### src/rtl/nebula_pkg.sv
`default_nettype none
// ============================================================================
//  Module      : nebula_pkg
//  Description : Shared NoC types for the Nebula network interface: field
//                widths and the noc_flit_t flit record.
//  Revision    : 1.0 - initial release
// ============================================================================
package nebula_pkg;

    localparam int COORD_WIDTH     = 4;
    localparam int VC_ID_WIDTH     = 2;
    localparam int QOS_WIDTH       = 2;
    localparam int PACKET_ID_WIDTH = 4;
    localparam int SEQ_NUM_WIDTH   = 4;
    localparam int PAYLOAD_WIDTH   = 16;

    typedef enum logic [1:0] {
        FLIT_HEAD   = 2'd0,
        FLIT_BODY   = 2'd1,
        FLIT_TAIL   = 2'd2,
        FLIT_SINGLE = 2'd3
    } flit_type_e;

    typedef struct packed {
        flit_type_e                 flit_type;
        logic [COORD_WIDTH-1:0]     src_x;
        logic [COORD_WIDTH-1:0]     src_y;
        logic [VC_ID_WIDTH-1:0]     vc_id;
        logic [QOS_WIDTH-1:0]       qos;
        logic [PACKET_ID_WIDTH-1:0] packet_id;
        logic [SEQ_NUM_WIDTH-1:0]   seq_num;
        logic [PAYLOAD_WIDTH-1:0]   payload;
    } noc_flit_t;

endpackage
`default_nettype wire

### src/rtl/nebula_packet_reassembler_if.sv
`default_nettype none
// ============================================================================
//  Module      : nebula_packet_reassembler_if
//  Description : Bundle for the packet reassembler: flit input handshake,
//                packet output handshake with metadata/payload, error pulses
//                and busy.
//                slave  modport : the reassembler side.
//                master modport : the producer/consumer side.
//                Optional err_seq exists only when NEBULA_REASM_SEQ_CHECK_EN
//                is defined.
//  Revision    : 1.0 - initial release
// ============================================================================
interface nebula_packet_reassembler_if #(
    parameter int MAX_FLITS = 4
) ();
    import nebula_pkg::*;

    localparam int PFW     = PAYLOAD_WIDTH;
    localparam int c_CNT_W = $clog2(MAX_FLITS + 1);

    logic                       flit_valid;
    noc_flit_t                  flit_in;
    logic                       flit_ready;

    logic                       pkt_valid;
    logic                       pkt_ready;
    logic [COORD_WIDTH-1:0]     pkt_src_x;
    logic [COORD_WIDTH-1:0]     pkt_src_y;
    logic [VC_ID_WIDTH-1:0]     pkt_vc_id;
    logic [QOS_WIDTH-1:0]       pkt_qos;
    logic [PACKET_ID_WIDTH-1:0] pkt_id;
    logic [SEQ_NUM_WIDTH-1:0]   pkt_seq;
    logic [MAX_FLITS*PFW-1:0]   pkt_payload;
    logic [c_CNT_W-1:0]         pkt_nflits;

    logic                       err_orphan;
    logic                       err_trunc;
    logic                       err_mismatch;
    logic                       err_overflow;
    logic                       busy;
`ifdef NEBULA_REASM_SEQ_CHECK_EN
    logic                       err_seq;
`endif

    modport slave (
        input  flit_valid, flit_in, pkt_ready,
        output flit_ready, pkt_valid, pkt_src_x, pkt_src_y, pkt_vc_id,
               pkt_qos, pkt_id, pkt_seq, pkt_payload, pkt_nflits,
               err_orphan, err_trunc, err_mismatch, err_overflow,
`ifdef NEBULA_REASM_SEQ_CHECK_EN
               err_seq,
`endif
               busy
    );

    modport master (
        output flit_valid, flit_in, pkt_ready,
        input  flit_ready, pkt_valid, pkt_src_x, pkt_src_y, pkt_vc_id,
               pkt_qos, pkt_id, pkt_seq, pkt_payload, pkt_nflits,
               err_orphan, err_trunc, err_mismatch, err_overflow,
`ifdef NEBULA_REASM_SEQ_CHECK_EN
               err_seq,
`endif
               busy
    );

endinterface
`default_nettype wire

### src/rtl/nebula_packet_reassembler.sv
`default_nettype none
// ============================================================================
//  Module      : nebula_packet_reassembler
//  Description : Destination-NI packet reassembler for one VC. Collects
//                HEAD/BODY/TAIL (or SINGLE) flits, checks framing and
//                presents one packet record (metadata from HEAD/SINGLE,
//                payload flit k at [k*PFW +: PFW]). Malformed packets are
//                dropped and flagged with a one-cycle error pulse.
//  Ports       : clk, rst (sync, active-high)
//                bus.slave : flit_valid/flit_in/flit_ready (input stream),
//                            pkt_valid/pkt_ready + pkt_* (packet output),
//                            err_orphan/trunc/mismatch/overflow, busy
//  Config      : NEBULA_REASM_SEQ_CHECK_EN adds err_seq, pulsed when a
//                delivered packet's seq is not previous delivered seq + 1.
//  Revision    : 1.0 - initial release
// ============================================================================
module nebula_packet_reassembler #(
    parameter int MAX_FLITS = 4
) (
    input  wire logic                   clk,
    input  wire logic                   rst,
    nebula_packet_reassembler_if.slave  bus
);
    import nebula_pkg::*;

    localparam int PFW     = PAYLOAD_WIDTH;
    localparam int c_CNT_W = $clog2(MAX_FLITS + 1);

    typedef enum logic [1:0] {
        S_IDLE    = 2'd0,
        S_COLLECT = 2'd1,
        S_DELIVER = 2'd2,
        S_DROP    = 2'd3
    } state_e;

    state_e                     r_state;
    state_e                     w_next;

    logic [COORD_WIDTH-1:0]     r_src_x;
    logic [COORD_WIDTH-1:0]     r_src_y;
    logic [VC_ID_WIDTH-1:0]     r_vc_id;
    logic [QOS_WIDTH-1:0]       r_qos;
    logic [PACKET_ID_WIDTH-1:0] r_id;
    logic [SEQ_NUM_WIDTH-1:0]   r_seq;
    logic [MAX_FLITS*PFW-1:0]   r_payload;
    logic [c_CNT_W-1:0]         r_count;
    logic [c_CNT_W-1:0]         r_nflits;

    logic r_err_orphan, r_err_trunc, r_err_mismatch, r_err_overflow;

    logic w_accept;
    logic w_id_match;
    logic w_full;
    logic w_start;
    logic w_append;
    logic w_tail_ok;
    logic w_clear;
    logic w_e_orphan, w_e_trunc, w_e_mismatch, w_e_overflow;

    assign w_accept   = bus.flit_valid && (r_state != S_DELIVER);
    assign w_id_match = (bus.flit_in.packet_id == r_id);
    // Every slot already holds a flit: any further BODY/TAIL overflows.
    assign w_full     = (r_count == c_CNT_W'(MAX_FLITS));

    // ------------------------------------------------------------------
    // State register
    // ------------------------------------------------------------------
    always_ff @(posedge clk) begin
        if (rst) begin
            r_state <= S_IDLE;
        end else begin
            r_state <= w_next;
        end
    end

    // ------------------------------------------------------------------
    // Next state and datapath strobes
    // ------------------------------------------------------------------
    always_comb begin
        w_next       = r_state;
        w_start      = 1'b0;
        w_append     = 1'b0;
        w_tail_ok    = 1'b0;
        w_clear      = 1'b0;
        w_e_orphan   = 1'b0;
        w_e_trunc    = 1'b0;
        w_e_mismatch = 1'b0;
        w_e_overflow = 1'b0;

        case (r_state)
            S_IDLE: begin
                if (w_accept) begin
                    case (bus.flit_in.flit_type)
                        FLIT_HEAD: begin
                            w_start = 1'b1;
                            w_next  = S_COLLECT;
                        end
                        FLIT_SINGLE: begin
                            w_start = 1'b1;
                            w_next  = S_DELIVER;
                        end
                        default: w_e_orphan = 1'b1;
                    endcase
                end
            end

            S_COLLECT: begin
                if (w_accept) begin
                    case (bus.flit_in.flit_type)
                        FLIT_HEAD, FLIT_SINGLE: begin
                            w_e_trunc = 1'b1;
                            w_start   = 1'b1;
                            w_next    = (bus.flit_in.flit_type == FLIT_SINGLE) ?
                                        S_DELIVER : S_COLLECT;
                        end
                        FLIT_BODY: begin
                            if (!w_id_match) begin
                                w_e_mismatch = 1'b1;
                                w_next       = S_DROP;
                            end else if (w_full) begin
                                w_e_overflow = 1'b1;
                                w_next       = S_DROP;
                            end else begin
                                w_append = 1'b1;
                            end
                        end
                        default: begin
                            // TAIL closes the packet either way, so error
                            // cases return straight to IDLE.
                            if (!w_id_match) begin
                                w_e_mismatch = 1'b1;
                                w_next       = S_IDLE;
                            end else if (w_full) begin
                                w_e_overflow = 1'b1;
                                w_next       = S_IDLE;
                            end else begin
                                w_append  = 1'b1;
                                w_tail_ok = 1'b1;
                                w_next    = S_DELIVER;
                            end
                        end
                    endcase
                end
            end

            S_DROP: begin
                if (w_accept) begin
                    case (bus.flit_in.flit_type)
                        FLIT_HEAD: begin
                            w_e_trunc = 1'b1;
                            w_start   = 1'b1;
                            w_next    = S_COLLECT;
                        end
                        FLIT_SINGLE: begin
                            w_e_trunc = 1'b1;
                            w_start   = 1'b1;
                            w_next    = S_DELIVER;
                        end
                        FLIT_TAIL: w_next = S_IDLE;
                        default:   w_next = S_DROP;
                    endcase
                end
            end

            default: begin
                if (bus.pkt_ready) begin
                    w_clear = 1'b1;
                    w_next  = S_IDLE;
                end
            end
        endcase
    end

    // ------------------------------------------------------------------
    // Packet buffer, metadata and error pulses
    // ------------------------------------------------------------------
    always_ff @(posedge clk) begin
        if (rst) begin
            r_src_x        <= '0;
            r_src_y        <= '0;
            r_vc_id        <= '0;
            r_qos          <= '0;
            r_id           <= '0;
            r_seq          <= '0;
            r_payload      <= '0;
            r_count        <= '0;
            r_nflits       <= '0;
            r_err_orphan   <= 1'b0;
            r_err_trunc    <= 1'b0;
            r_err_mismatch <= 1'b0;
            r_err_overflow <= 1'b0;
        end else begin
            r_err_orphan   <= w_e_orphan;
            r_err_trunc    <= w_e_trunc;
            r_err_mismatch <= w_e_mismatch;
            r_err_overflow <= w_e_overflow;

            if (w_start) begin
                // A new packet wipes any leftovers of an abandoned one so
                // unused upper slots always read as zero.
                r_src_x            <= bus.flit_in.src_x;
                r_src_y            <= bus.flit_in.src_y;
                r_vc_id            <= bus.flit_in.vc_id;
                r_qos              <= bus.flit_in.qos;
                r_id               <= bus.flit_in.packet_id;
                r_seq              <= bus.flit_in.seq_num;
                r_payload          <= '0;
                r_payload[PFW-1:0] <= bus.flit_in.payload;
                r_count            <= c_CNT_W'(1);
                r_nflits           <= c_CNT_W'(1);
            end else if (w_append) begin
                r_payload[int'(r_count)*PFW +: PFW] <= bus.flit_in.payload;
                r_count <= r_count + c_CNT_W'(1);
                if (w_tail_ok) begin
                    r_nflits <= r_count + c_CNT_W'(1);
                end
            end else if (w_clear) begin
                r_src_x   <= '0;
                r_src_y   <= '0;
                r_vc_id   <= '0;
                r_qos     <= '0;
                r_id      <= '0;
                r_seq     <= '0;
                r_payload <= '0;
                r_count   <= '0;
                r_nflits  <= '0;
            end
        end
    end

`ifdef NEBULA_REASM_SEQ_CHECK_EN
    // ------------------------------------------------------------------
    // Sequence continuity across delivered packets
    // ------------------------------------------------------------------
    logic                     r_have_prev;
    logic [SEQ_NUM_WIDTH-1:0] r_prev_seq;
    logic                     r_err_seq;
    logic                     w_enter_deliver;
    logic [SEQ_NUM_WIDTH-1:0] w_deliver_seq;
    logic [SEQ_NUM_WIDTH-1:0] w_seq_expect;

    assign w_enter_deliver = (w_next == S_DELIVER) && (r_state != S_DELIVER);
    // SINGLE carries its own seq; for a TAIL the HEAD's seq is already held.
    assign w_deliver_seq   = (bus.flit_in.flit_type == FLIT_SINGLE) ?
                             bus.flit_in.seq_num : r_seq;
    assign w_seq_expect    = r_prev_seq + SEQ_NUM_WIDTH'(1);

    always_ff @(posedge clk) begin
        if (rst) begin
            r_have_prev <= 1'b0;
            r_prev_seq  <= '0;
            r_err_seq   <= 1'b0;
        end else begin
            r_err_seq <= 1'b0;
            if (w_enter_deliver) begin
                r_err_seq   <= r_have_prev && (w_deliver_seq != w_seq_expect);
                r_prev_seq  <= w_deliver_seq;
                r_have_prev <= 1'b1;
            end
        end
    end

    assign bus.err_seq = r_err_seq;
`endif

    // ------------------------------------------------------------------
    // Outputs
    // ------------------------------------------------------------------
    assign bus.flit_ready   = (r_state != S_DELIVER);
    assign bus.pkt_valid    = (r_state == S_DELIVER);
    assign bus.busy         = (r_state != S_IDLE);
    assign bus.pkt_src_x    = r_src_x;
    assign bus.pkt_src_y    = r_src_y;
    assign bus.pkt_vc_id    = r_vc_id;
    assign bus.pkt_qos      = r_qos;
    assign bus.pkt_id       = r_id;
    assign bus.pkt_seq      = r_seq;
    assign bus.pkt_payload  = r_payload;
    assign bus.pkt_nflits   = r_nflits;
    assign bus.err_orphan   = r_err_orphan;
    assign bus.err_trunc    = r_err_trunc;
    assign bus.err_mismatch = r_err_mismatch;
    assign bus.err_overflow = r_err_overflow;

endmodule
`default_nettype wire

### src/flat_wrapper.sv
// flat-port wrapper written by rule: the top's interface ports become plain ports
module nebula_packet_reassembler_flat import nebula_pkg::*;
#(
    parameter int MAX_FLITS = 4
)
  (clk, rst, bus_flit_valid, bus_flit_in, bus_pkt_ready, bus_flit_ready, bus_pkt_valid, bus_pkt_src_x, bus_pkt_src_y, bus_pkt_vc_id, bus_pkt_qos, bus_pkt_id, bus_pkt_seq, bus_pkt_payload, bus_pkt_nflits, bus_err_orphan, bus_err_trunc, bus_err_mismatch, bus_err_overflow, bus_busy);
  nebula_packet_reassembler_if #(.MAX_FLITS(MAX_FLITS)) bus_i ();
  input  wire logic clk;
  input  wire logic rst;
  input wire logic [$bits(bus_i.flit_valid)-1:0] bus_flit_valid;
  input wire logic [$bits(bus_i.flit_in)-1:0] bus_flit_in;
  input wire logic [$bits(bus_i.pkt_ready)-1:0] bus_pkt_ready;
  output wire logic [$bits(bus_i.flit_ready)-1:0] bus_flit_ready;
  output wire logic [$bits(bus_i.pkt_valid)-1:0] bus_pkt_valid;
  output wire logic [$bits(bus_i.pkt_src_x)-1:0] bus_pkt_src_x;
  output wire logic [$bits(bus_i.pkt_src_y)-1:0] bus_pkt_src_y;
  output wire logic [$bits(bus_i.pkt_vc_id)-1:0] bus_pkt_vc_id;
  output wire logic [$bits(bus_i.pkt_qos)-1:0] bus_pkt_qos;
  output wire logic [$bits(bus_i.pkt_id)-1:0] bus_pkt_id;
  output wire logic [$bits(bus_i.pkt_seq)-1:0] bus_pkt_seq;
  output wire logic [$bits(bus_i.pkt_payload)-1:0] bus_pkt_payload;
  output wire logic [$bits(bus_i.pkt_nflits)-1:0] bus_pkt_nflits;
  output wire logic [$bits(bus_i.err_orphan)-1:0] bus_err_orphan;
  output wire logic [$bits(bus_i.err_trunc)-1:0] bus_err_trunc;
  output wire logic [$bits(bus_i.err_mismatch)-1:0] bus_err_mismatch;
  output wire logic [$bits(bus_i.err_overflow)-1:0] bus_err_overflow;
  output wire logic [$bits(bus_i.busy)-1:0] bus_busy;
  assign bus_i.flit_valid = bus_flit_valid;
  assign bus_i.flit_in = bus_flit_in;
  assign bus_i.pkt_ready = bus_pkt_ready;
  assign bus_flit_ready = bus_i.flit_ready;
  assign bus_pkt_valid = bus_i.pkt_valid;
  assign bus_pkt_src_x = bus_i.pkt_src_x;
  assign bus_pkt_src_y = bus_i.pkt_src_y;
  assign bus_pkt_vc_id = bus_i.pkt_vc_id;
  assign bus_pkt_qos = bus_i.pkt_qos;
  assign bus_pkt_id = bus_i.pkt_id;
  assign bus_pkt_seq = bus_i.pkt_seq;
  assign bus_pkt_payload = bus_i.pkt_payload;
  assign bus_pkt_nflits = bus_i.pkt_nflits;
  assign bus_err_orphan = bus_i.err_orphan;
  assign bus_err_trunc = bus_i.err_trunc;
  assign bus_err_mismatch = bus_i.err_mismatch;
  assign bus_err_overflow = bus_i.err_overflow;
  assign bus_busy = bus_i.busy;
  nebula_packet_reassembler #(.MAX_FLITS(MAX_FLITS)) u_core (.clk(clk), .rst(rst), .bus(bus_i));
endmodule
### config.mk
export PLATFORM = asap7
export DESIGN_NAME = nebula_packet_reassembler_flat
export DESIGN_NICKNAME = d
export VERILOG_FILES = /design/src/rtl/nebula_pkg.sv /design/src/rtl/nebula_packet_reassembler_if.sv /design/src/rtl/nebula_packet_reassembler.sv /design/src/flat_wrapper.sv
export SDC_FILE = /design/constraint.sdc
export NUM_CORES = 1
export LEC_CHECK = 0
export ABC_AREA = 1
export BUFFER_PORTS_ARGS = -buffer_cell BUFx3_ASAP7_75t_R
export CAP_MARGIN = 10
export CORE_MARGIN = 2
export CORE_UTILIZATION = 40
export CORNER = TC
export DETAILED_ROUTE_END_ITERATION = 16
export RECOVER_POWER = 50
export SYNTH_ARGS = -nofsm -noshare
export SYNTH_HDL_FRONTEND = slang
export SYNTH_SLANG_ARGS = --single-unit
### constraint.sdc
# times in ps, capacitances in fF
create_clock -name clk -period 520 [get_ports clk]
set_input_delay 26 -clock clk [delete_from_list [all_inputs] [get_ports clk]]
set_output_delay 26 -clock clk [all_outputs]
set_load 10 [all_outputs]
======== Word-level counts from Yosys, hierarchy flattened ========
Index checks and enable logic that the tools add are counted.
cells by class
  equal/unequal tests ..................... 17
  bitwise operators ....................... 5
  shifts and indexed selects .............. 2
  reductions and logical operators ........ 21
  multiplexer cells ....................... 49
  add/sub/neg operators ................... 2
operator list
  cell                      count
  $mux 64                   2
  $bwmux 64                 1
  $shift 16x33->64 const A  1
  $shiftx 16x33->64         1
  $neg 7->33                1
  $mux 2                    13
  $mux 4                    6
  $mux 1                    18
  $mux 16                   1
  $mux 3                    4
  $pmux 2 s3                2
  $reduce_or 3->1           3
  $eq 2x2->1 const B        4
  $ne 2x1->1 const B        4
  $pmux 2 s2                2
  $reduce_or 2->1           4
  $ne 3x2->1 const B        2
  $reduce_and 2->1          3
  $reduce_and 6->1          1
  $reduce_bool 2->1         3
  $reduce_or 6->1           1
  $not 1->1                 5
  $reduce_or 5->1           1
  $eq 2x1->1 const B        2
  other kinds (9)           11
storage, ports and cells
  bits in registers ....................... 96
  output and inout bits ................... 94
  logic and storage cells ................. 113
  input port bits ......................... 42

======== Longest topological paths before layout ========
Gate-level depths: netlist of the first run.
  depth in word-level cells ............... 9
  mapped depth ............................ 10
  mapped depth without buffers ............ 9

======== Worst setup path after synthesis of the first run ========
OpenSTA, ideal clock, no wires.
  kind .................................... reg2reg
  start point ............................. register u_core.r_count[0]
  end point ............................... register u_core.r_payload[22] (netlist: u_core.bus.pkt_payload[22])
  required time ........................... 498.5 ps
  setup slack ............................. 229.6 ps
  stages on the path, launching flop included .. 9
  data arrival time ....................... 268.9 ps
  cells stage by stage .................... DFFHQNx1 > NAND2x1 > NOR2x1 > NOR3x1 > NAND2x2 > NOR2x1 > BUFx6f > OAI21x1 > AOI21x1
between the ends
  cells in the longest elaborated chain, start to end .. 7
  elaborated cells on any way between the ends .. 12
RTL lines
  element                                             line                              RTL
  start: declaration                                  nebula_packet_reassembler.sv:46   logic [c_CNT_W-1:0] r_count;
  start signal: assignment                            nebula_packet_reassembler.sv:209  r_count <= c_CNT_W'(1);
  start signal: assignment                            nebula_packet_reassembler.sv:213  r_count <= r_count + c_CNT_W'(1);
  branches (longest 7 deep; another with $neg 7->33)  n/a
  end signal: indexed assignment                      nebula_packet_reassembler.sv:208  r_payload[PFW-1:0] <= bus.flit_in.payload;
  end signal: indexed assignment                      nebula_packet_reassembler.sv:212  r_payload[int'(r_count)*PFW +: PFW] <= bus.flit_in.payload;
  end: declaration                                    nebula_packet_reassembler.sv:45   logic [MAX_FLITS*PFW-1:0] r_payload;
Several ways; the timed one is not identified.
A chain may end at the register's enable or synchronous reset.

======== Worst setup path after layout of the first run ========
  start point ............................. register u_core.r_count[0]
  end point ............................... register u_core.r_payload[14] (netlist: u_core.bus.pkt_payload[14])
between the ends
  cells in the longest elaborated chain, start to end .. 8
  elaborated cells on any way between the ends .. 13
RTL lines
  element
  branches (longest 8 deep; another with $neg 7->33)
Several ways; the timed one is not identified.

==> run_results.csv, run 1 <==
group,metric,value,unit
cells_and_area,antennaDiodeCount,0,
route,vias,5293,
cells_and_area,syn_to_final_growth,24.4,%
synth,synth_cell_types,29,
timing,skew,5.69,ps
timing,worst_pin_slew,189,ps
global_routing,top_usage_layer,"M2",
clocking,postCtsSetupBuffers,0,
clocking,htreeDepth,3,
synth,synthSimpleGateAreaFrac,0.174,
synth,syn_inst,575,
synth,synth_compound_area_frac,0.302,
cells_and_area,final_util,0.509,
timing,relSlewSlack,0.409,
route,dr.pass1.iters,4,
placed_design,gp_congestion,0.573,
route,via_per_inst,6.13,
floorplan,start_util,0.409,
clocking,cts_made_buffers,9,
setup_path,arrival,490,ps
power,power.density,6490,mW/mm2
global_routing,overflow,0,
global_routing,grt_first_pass_wirelength,2700,um
setup_path,crit_chain,"NAND2x1 -> NOR2x1 -> NOR3x1 -> NAND2x2 -> NOR2x1 -> OAI21x1 -> AOI21x1 -> BUFx2",
global_routing,m3_usage,0.125,
synth,synth_fa_ha_area_frac,0,
power,power_leakage,0.0817,uW
timing,slew_viol_final,0,
setup_path,path_buf_inv,1,
setup_path,cpMaxStageDelayCell,"NOR2x1",
setup_path,required,575,ps
floorplan,design.core.area,176,um2
global_routing,grt_usage,0.0698,
cells_and_area,most-common-layout-cells,"BUFx2 (166), INVx1 (105), DFFHQNx1 (96), OAI21x1 (86), AOI21x1 (69)",
floorplan,dieWidth,17.4,um
placed_design,io_buffer_count,135,
timing,hold_viol_final,0,
timing,fin_setup_tns,0,ps
timing,fmax,2300,MHz
run,drv_cap,0,
route,wl_per_cell,1.99,um
clocking,clk_latency,68,ps
synth,synthXorXnorAreaFrac,0.0224,
route,drt_iter0_drc,135,
floorplan,num_rows,49,
setup_path,start_kind,"flip-flop",
floorplan,die_area,304,um2
global_routing,grt_util_m4,0.0468,
timing,period_needed,435,ps
cells_and_area,nets,803,
power,ir_worst_vdd,1890,uV
synth,yosys_register_bits,96,
synth,synth_fp_nets,617,
setup_path,crit_family,"simple AND/OR/NAND/NOR gates",
clocking,cts_sinks,96,
setup_path,path_class,"flip-flop to flip-flop",
synth,yosysSeqAreaShare,0.388,
clocking,cts-root-buf,"BUFx4",
route,wl,1720,um
setup_path,endpoint_kind,"flip-flop",
cells_and_area,final_common_cell,"BUFx2",
status,status,"finished clean",
synth,netlist_area,72.2,um2
timing,fin_crit_sh,0.836,
setup_path,crit_path_max_incr_delay,90,ps
placed_design,dp_hpwl,1320,um
worst_hold_path,hp-class,"primary input to flip-flop",
synth,yosys_warnings,1,
timing,setup_viol,0,
synth,syn_avg_cell_area,0.126,um2
timing,rsz0062_at_grt,"false",
clocking,clk_pin_slew,31,ps
synth,synth_comb_area_leader,"compound AO/OA/AOI/OAI gates",
clocking,clockBufferDepth,2,
setup_path,cp_max_fo,21,
global_routing,m2_usage,0.148,
global_routing,grt_pass1_vias,5110,
setup_path,cp_common_cell,"NOR2x1",
floorplan,dieHeight,17.4,um
global_routing,grt_max_degree,51,
cells_and_area,drive_gt1_frac,0.358,
route,ant_nets,0,
floorplan,io_pins,136,
route,drc,0,
clocking,cts_tree,"built",
[synth_stat cells]
master | n | area share
NAND3x1 | 2 | 0.0044
DFFHQNx1 | 96 | 0.39
AO21x1 | 3 | 0.0036
XNOR2x2 | 4 | 0.0089
NOR2x2 | 1 | 0.0020
OAI21x1 | 86 | 0.14
INVx2 | 4 | 0.0032
BUFx3 | 10 | 0.012
OA21x2 | 3 | 0.0042
NAND2x1 | 58 | 0.070
XOR2x1 | 1 | 0.0024
INVx1 | 106 | 0.064
AOI21x1 | 69 | 0.11
AND4x1 | 2 | 0.0028
AO22x1 | 20 | 0.036
AO221x1 | 1 | 0.0020
NAND2x2 | 2 | 0.0040
XOR2x2 | 5 | 0.011
OAI22x1 | 1 | 0.0020
AND2x2 | 24 | 0.029
BUFx2 | 21 | 0.021
NOR2x1 | 23 | 0.028
BUFx12f | 1 | 0.0036
AND3x4 | 1 | 0.0028
AND5x1 | 1 | 0.0016
BUFx6f | 5 | 0.010
OA211x2 | 2 | 0.0032
AND3x1 | 22 | 0.027
NOR3x1 | 1 | 0.0022
[flip-flops by register name, summed over array words and instances, names as in the netlist]
| register | flops |
|---|---|
| u_core.bus.err_trunc | 1 |
| u_core.bus.pkt_qos | 2 |
| u_core.bus.err_overflow | 1 |
| u_core.r_state | 2 |
| u_core.bus.pkt_nflits | 3 |
| u_core.bus.pkt_src_y | 4 |
| u_core.bus.pkt_payload | 64 |
| u_core.bus.pkt_seq | 4 |
| u_core.bus.pkt_src_x | 4 |
| u_core.bus.pkt_vc_id | 2 |
| u_core.bus.err_mismatch | 1 |
| u_core.r_count | 3 |
| u_core.bus.pkt_id | 4 |
| u_core.bus.err_orphan | 1 |
[layout make-up]
type / instances / area [um2]
Clock buffer: 12 / 1.63
Clock inverter: 4 / 0.394
Fill cell: 1002 / 86.6
Inverter: 110 / 4.88
Multi-Input combinational cell: 332 / 35.9
Sequential cell: 96 / 28.0
Tap cell: 98 / 2.86
Timing Repair Buffer: 212 / 16.3
[cell families (layout without fill, tap and decap cells)]
logic type      Yosys count  count (layout)
compound gates          185             185
buf+inv                 147             338
simple gates            137             137
flops                    96              96
xor+xnor                 10              10
[worst min-delay path, cell delays in order]
cell     delay [ps]
BUFx3            15
INVx1            10
AO221x1          29
AOI21x1           9
[worst paths after layout]
check / start / to / slack (ps) / cells after the start
setup / recovery: u_core.r_count[0] / u_core.bus.pkt_payload[14] / 85 / 8
setup reg to reg: u_core.r_count[0] / u_core.bus.pkt_payload[14] / 85 / 8
hold / removal: bus_pkt_ready / u_core.r_state[0] / 3 / 4
hold reg to reg: u_core.bus.pkt_payload[30] / u_core.bus.pkt_payload[30] / 62 / 3
[through the flow]
stage	cells	worst slack (ps)	power, uW	area [um2]	hold slack, ps
2_1_floorplan	575	230	415	72.2	28.8
3_3_place_gp	776	119	444	84.1	47.8
3_5_place_dp	776	110	445	84.1	48.1
4_1_cts	864	86.6	593	91.3	1.99
5_1_grt	864	69.1	600	89.9	1.44
6_report	864	85.2	583	89.9	2.55
[power by group]
group	internal (uW)	leakage (uW)	total, uW	switching (uW)
logic	59.9	0.0579	194	134
clock network	64.9	0.00265	144	79.0
registers	238	0.0211	246	7.84
total	363	0.0817	583	221
[routing by layer]
metal,wire length (um),part of all wire
M3,741,0.43
M7,0,0
M6,0,0
M2,687,0.40
M4,214,0.12
M5,72,0.042
[repair_timing]
item | 4_1_cts | 5_1_grt
hold endpoints to repair | 43 | 0
hold buffers | 72 | 0
gates resized for setup | 0 | 0
No activity file was read; power rests on OpenSTA's default activity.
==> inputs of run 2 (changes only) <==
Settings changed: PLACE_DENSITY set to 0.66.
Clock period 520 ps to 375 ps, I/O delays scaled along.
==> run_results.csv, run 2 (synthesis gave the netlist of run 1 again) <==
group,metric,value,unit
worst_hold_path,hold_end,"u_core.bus.pkt_seq[3]",
setup_path,cp_common_cell,"BUFx2",
worst_hold_path,hp-class,"primary input to flip-flop",
clocking,post_cts_resized,0,
global_routing,grt_max_degree,39,
clocking,clk_latency,66,ps
floorplan,die_area,304,um2
global_routing,overflow,0,
placed_design,dpl_cell_area,85.0,um2
placed_design,dp_cells,786,
setup_path,start_kind,"flip-flop",
status,status,"finished clean",
setup_path,crit_family,"simple AND/OR/NAND/NOR gates",
timing,hold_ws,3.27,ps
clocking,cts_sinks,96,
setup_path,crit_path_max_incr_delay,74,ps
timing,period_needed,358,ps
placed_design,dp_hpwl,1320,um
clocking,cts-root-buf,"BUFx4",
cells_and_area,nFillCells,974,
setup_path,cp_max_fo,16,
placed_design,io_buffer_count,135,
floorplan,dieHeight,17.4,um
cells_and_area,nets,831,
floorplan,start_util,0.409,
run,drv_cap,0,
setup_path,path_class,"flip-flop to flip-flop",
route,ant_nets,0,
route,wl_per_cell,1.93,um
timing,setup_viol,0,
power,power.density,8660,mW/mm2
floorplan,dieWidth,17.4,um
timing,fmax,2790,MHz
route,dr.pass1.iters,3,
clocking,htreeDepth,3,
setup_path,r2r-end,"u_core.bus.pkt_payload[9]",
global_routing,grt_first_pass_wirelength,2670,um
setup_path,endpoint_kind,"flip-flop",
cells_and_area,layout.cells.non_filler,892,
worst_hold_path,whs_path_depth,4,
setup_path,cpMaxStageDelayCell,"DFFHQNx1",
cells_and_area,largest_reg_flops,64,
setup_path,r2r-start,"u_core.r_count[1]",
route,drt_iter0_drc,79,
timing,fin_crit_sh,0.955,
cells_and_area,drive_gt1_frac,0.382,
power,ir_worst_vdd,2580,uV
timing,fin_setup_tns,0,ps
clocking,postCtsSetupBuffers,0,
setup_path,reg2reg_setup_slack,17,ps
cells_and_area,antennaDiodeCount,0,
power,power_leakage,0.0848,uW
timing,rsz0062_at_grt,"false",
floorplan,num_rows,49,
global_routing,grt_usage,0.0680,
route,via_per_inst,6.24,
setup_path,arrival,413,ps
route,vias,5562,
route,drc,0,
cells_and_area,multi_input_area,36.0,um2
clocking,clk_pin_slew,29,ps
floorplan,design.core.area,176,um2
clocking,clockBufferDepth,2,
route,wl,1720,um
setup_path,required,430,ps
timing,slew_viol_final,0,
worst_hold_path,worstHoldStart,"bus_flit_in[19]",
cells_and_area,final_common_cell,"BUFx2",
clocking,cts_made_buffers,9,
timing,skew,4.29,ps
floorplan,io_pins,136,
clocking,cts_tree,"built",
setup_path,path_buf_inv,3,
cells_and_area,most-common-layout-cells,"BUFx2 (180), INVx1 (105), DFFHQNx1 (96), OAI21x1 (86), AOI21x1 (69)",
cells_and_area,design_area,92.0,um2
setup_path,crit_chain,"NAND2x1 -> NOR2x1 -> NOR3x1 -> AND3x1 -> BUFx3 -> OAI21x1 -> BUFx2 -> AOI21x1 -> BUFx2",
placed_design,gp_congestion,0.575,
setup_path,ff2ff_path_depth,9,
timing,worst_pin_slew,114,ps
timing,hold_viol_final,0,
cells_and_area,syn_to_final_growth,27.3,%
cells_and_area,register_area,28.0,um2
global_routing,grt_pass1_vias,5182,
timing,relSlewSlack,0.644,
## run 2: cell count changes in the layout (fill, tap and decap cells not counted)
cell | before | now
BUFx2 | 166 | 180
AND3x1 | 23 | 22
INVx3 | 1 | 2
AND3x4 | 0 | 1
BUFx4f | 0 | 1
BUFx6f | 2 | 3
BUFx3 | 45 | 57
BUFx24 | 1 | 0
## run 2: through the flow
step | setup WS (ps) | utilization | total power, uW
2_1_floorplan | 84.6 | - | 575
3_3_place_gp | 41.2 | 0.482 | 617
3_5_place_dp | 36.9 | 0.482 | 618
4_1_cts | 23.9 | 0.524 | 803
5_1_grt | 8.52 | 0.521 | 818
6_report | 16.7 | 0.521 | 796
## run 2: final cells by class
cell class	count	share of cell area
inverters	110	0.0531
repair buffers	240	0.202
clock buffers	11	0.0135
flip-flops and latches	96	0.304
multi-input cells	332	0.391
clock inverters	5	0.00507
well taps	98	0.0311
## run 2: tightest hold or removal path, cell delays in order
cell    delay [ps]
BUFx2           15
BUFx3           16
AO22x1          19
AND2x2          18
## run 2: power breakdown
part           switching (uW)  total, uW  leakage, uW  internal [uW]
logic                     189        280       0.0616           91.6
clock network             109        176      0.00208           67.0
registers                10.6        340       0.0211            330
## run 2: worst max path at each step
| stage | cells past startpoint | startpoint | to | slack (ps) |
|---|---|---|---|---|
| 4_1_cts | 9 | u_core.r_count[0] | u_core.bus.pkt_payload[10] | 24 |
| 2_1_floorplan | 8 | u_core.r_count[0] | u_core.bus.pkt_payload[22] | 85 |
| 3_3_place_gp | 8 | u_core.r_state[0] | u_core.bus.pkt_payload[27] | 41 |
| 6_report | 9 | u_core.r_count[1] | u_core.bus.pkt_payload[9] | 17 |
| 5_1_grt | 9 | u_core.r_count[0] | u_core.bus.pkt_payload[12] | 9 |
| 3_5_place_dp | 8 | u_core.r_state[0] | u_core.bus.pkt_payload[46] | 37 |
## run 2: metal layers
layer	vias up	routed length, um	global-route usage
M1	2251	-	-
M2	2936	681	0.147
M3	301	782	0.129
M4	74	202	0.0383
M5	0	57	0.0191
M6	0	0	0
M7	-	0	0
## run 2: repair_timing
action,CTS,global route
hold endpoints to repair,81,11
endpoints found under the setup margin,0,0
hold buffers,79,11
==> inputs of run 3 (changes only) <==
Settings changed: CORE_UTILIZATION 40 to 25, PLACE_DENSITY 0.66 to unset.
Clock period 375 ps to 450 ps, I/O delays scaled along.
==> run_results.csv, run 3 (synthesis gave the netlist of run 1 again) <==
group,metric,value,unit
status,status,"finished clean",
global_routing,grt_max_degree,28,
clocking,htreeDepth,3,
timing,fin_setup_tns,0,ps
clocking,clk_latency,69,ps
floorplan,io_pins,136,
route,via_per_inst,5.98,
global_routing,grt_pass1_vias,5022,
clocking,cts-root-buf,"BUFx4",
power,ir_worst_vdd,1920,uV
timing,fmax,2720,MHz
floorplan,dieWidth,21.0,um
cells_and_area,most-common-layout-cells,"BUFx2 (174), INVx1 (105), DFFHQNx1 (96), OAI21x1 (86), AOI21x1 (69)",
route,m2_length,792,um
floorplan,design.core.area,283,um2
power,power_leakage,0.0837,uW
timing,setup_viol,0,
placed_design,dp_hpwl,1450,um
placed_design,gp_congestion,0.539,
route,m3WireLength,847,um
worst_hold_path,hold_end,"u_core.bus.pkt_seq[2]",
placed_design,io_buffer_count,135,
cells_and_area,syn_to_final_growth,27.7,%
power,power_frac_comb,0.341,
timing,relSlewSlack,0.387,
route,drc,0,
cells_and_area,drive_gt1_frac,0.370,
setup_path,crit_chain,"NAND2x1 -> NOR2x1 -> NOR3x1 -> BUFx3 -> AND3x1 -> BUFx3 -> OAI21x1 -> BUFx2 -> AOI21x1 -> BUFx2",
setup_path,cpMaxStageDelayCell,"DFFHQNx1",
cells_and_area,nets,818,
clocking,cts_made_buffers,9,
setup_path,start_kind,"flip-flop",
route,drt_iter0_drc,103,
floorplan,die_area,441,um2
power,swShare,0.381,
clocking,clockBufferDepth,2,
setup_path,endpoint_kind,"flip-flop",
timing,slew_viol_final,0,
timing,period_needed,367,ps
setup_path,required,507,ps
setup_path,cp_max_fo,20,
setup_path,path_buf_inv,4,
run,drv_cap,0,
timing,worst_pin_slew,196,ps
cells_and_area,largest_reg_flops,64,
floorplan,dieHeight,21.0,um
setup_path,path_class,"flip-flop to flip-flop",
global_routing,overflow,0,
route,dr.pass1.iters,3,
worst_hold_path,hp-class,"primary input to flip-flop",
timing,skew,6.41,ps
power,pwr-share-seq,0.414,
cells_and_area,final_common_cell,"BUFx2",
power,p_int,423,uW
setup_path,reg2reg_setup_slack,83,ps
timing,hold_viol_final,0,
clocking,cts_tree,"built",
global_routing,grt_usage,0.0529,
setup_path,r2r-end,"u_core.bus.pkt_payload[7]",
timing,fin_crit_sh,0.816,
timing,hold_ws,4.58,ps
power,p_clk_frac,0.245,
timing,rsz0062_at_grt,"false",
power,power.density,7410,mW/mm2
route,wl,1920,um
global_routing,grt_first_pass_wirelength,2890,um
cells_and_area,antennaDiodeCount,0,
floorplan,num_rows,62,
floorplan,start_util,0.255,
power,p_switching,260,uW
setup_path,ff2ff_path_depth,10,
setup_path,arrival,424,ps
route,vias,5415,
route,ant_nets,0,
route,m4_length,223,um
worst_hold_path,whs_path_depth,4,
clocking,cts_sinks,96,
setup_path,crit_family,"buffers and inverters",
setup_path,crit_path_max_incr_delay,77,ps
clocking,clk_pin_slew,33,ps
setup_path,r2r-start,"u_core.r_count[0]",
worst_hold_path,worstHoldStart,"bus_flit_in[18]",
route,wl_per_cell,2.12,um
-- run 3: what timing repair did --
item                      CTS  global route
gates resized for setup     0             0
hold buffers               75             6
setup buffers               0             0
hold endpoints to repair   75             6
-- run 3: per-layer routing --
layer	global-route usage	share of wire	up-vias
M6	0	0	0
M3	0.0933	0.44	248
M1	-	-	2224
M2	0.120	0.41	2875
M4	0.0317	0.12	68
M7	0	0	-
M5	0.0154	0.030	0
-- run 3: layout make-up --
| type | count | area, um2 |
|---|---|---|
| Multi-Input combinational cell | 332 | 35.9 |
| Tap cell | 124 | 3.62 |
| Clock buffer | 13 | 1.66 |
| Inverter | 110 | 4.88 |
| Sequential cell | 96 | 28.0 |
| Fill cell | 1396 | 191 |
| Timing Repair Buffer | 227 | 17.6 |
| Clock inverter | 3 | 0.569 |
-- run 3: worst max path at each step --
stage	endpoint	depth (start not counted)	slack [ps]	startpoint
after floorplan	u_core.bus.pkt_payload[22]	8	160	u_core.r_count[0]
after global placement	u_core.bus.pkt_payload[23]	8	117	u_core.r_state[0]
after detailed placement	u_core.bus.pkt_payload[55]	8	112	u_core.r_state[0]
after CTS	u_core.bus.pkt_payload[7]	10	89	u_core.r_count[0]
after global routing	u_core.bus.pkt_payload[7]	10	72	u_core.r_count[0]
final	u_core.bus.pkt_payload[7]	10	83	u_core.r_count[0]
-- run 3: metrics by stage --
step	instance area [um2]	worst slack [ps]	power, uW	util	std cells
2_1_floorplan	72.2	160	479	-	575
3_3_place_gp	85.5	117	519	0.302	808
3_5_place_dp	85.5	112	519	0.302	808
4_1_cts	93.2	89.2	693	0.329	899
5_1_grt	92.2	72.2	704	0.326	905
6_report	92.2	83.0	683	0.326	905
-- run 3: power groups by stage --
| stage | clock network, uW | registers (uW) | logic (uW) |
|---|---|---|---|
| 2_1_floorplan | 0 | 292 | 187 |
| 4_1_cts | 170 | 284 | 239 |
| 3_5_place_dp | 0 | 295 | 224 |
| 6_report | 167 | 283 | 233 |
| 5_1_grt | 177 | 284 | 242 |
| 3_3_place_gp | 0 | 295 | 224 |
-- run 3: worst min-delay path, cell delays in order --
cell	delay, ps
BUFx2	15
BUFx3	16
AO22x1	20
AND2x2	18
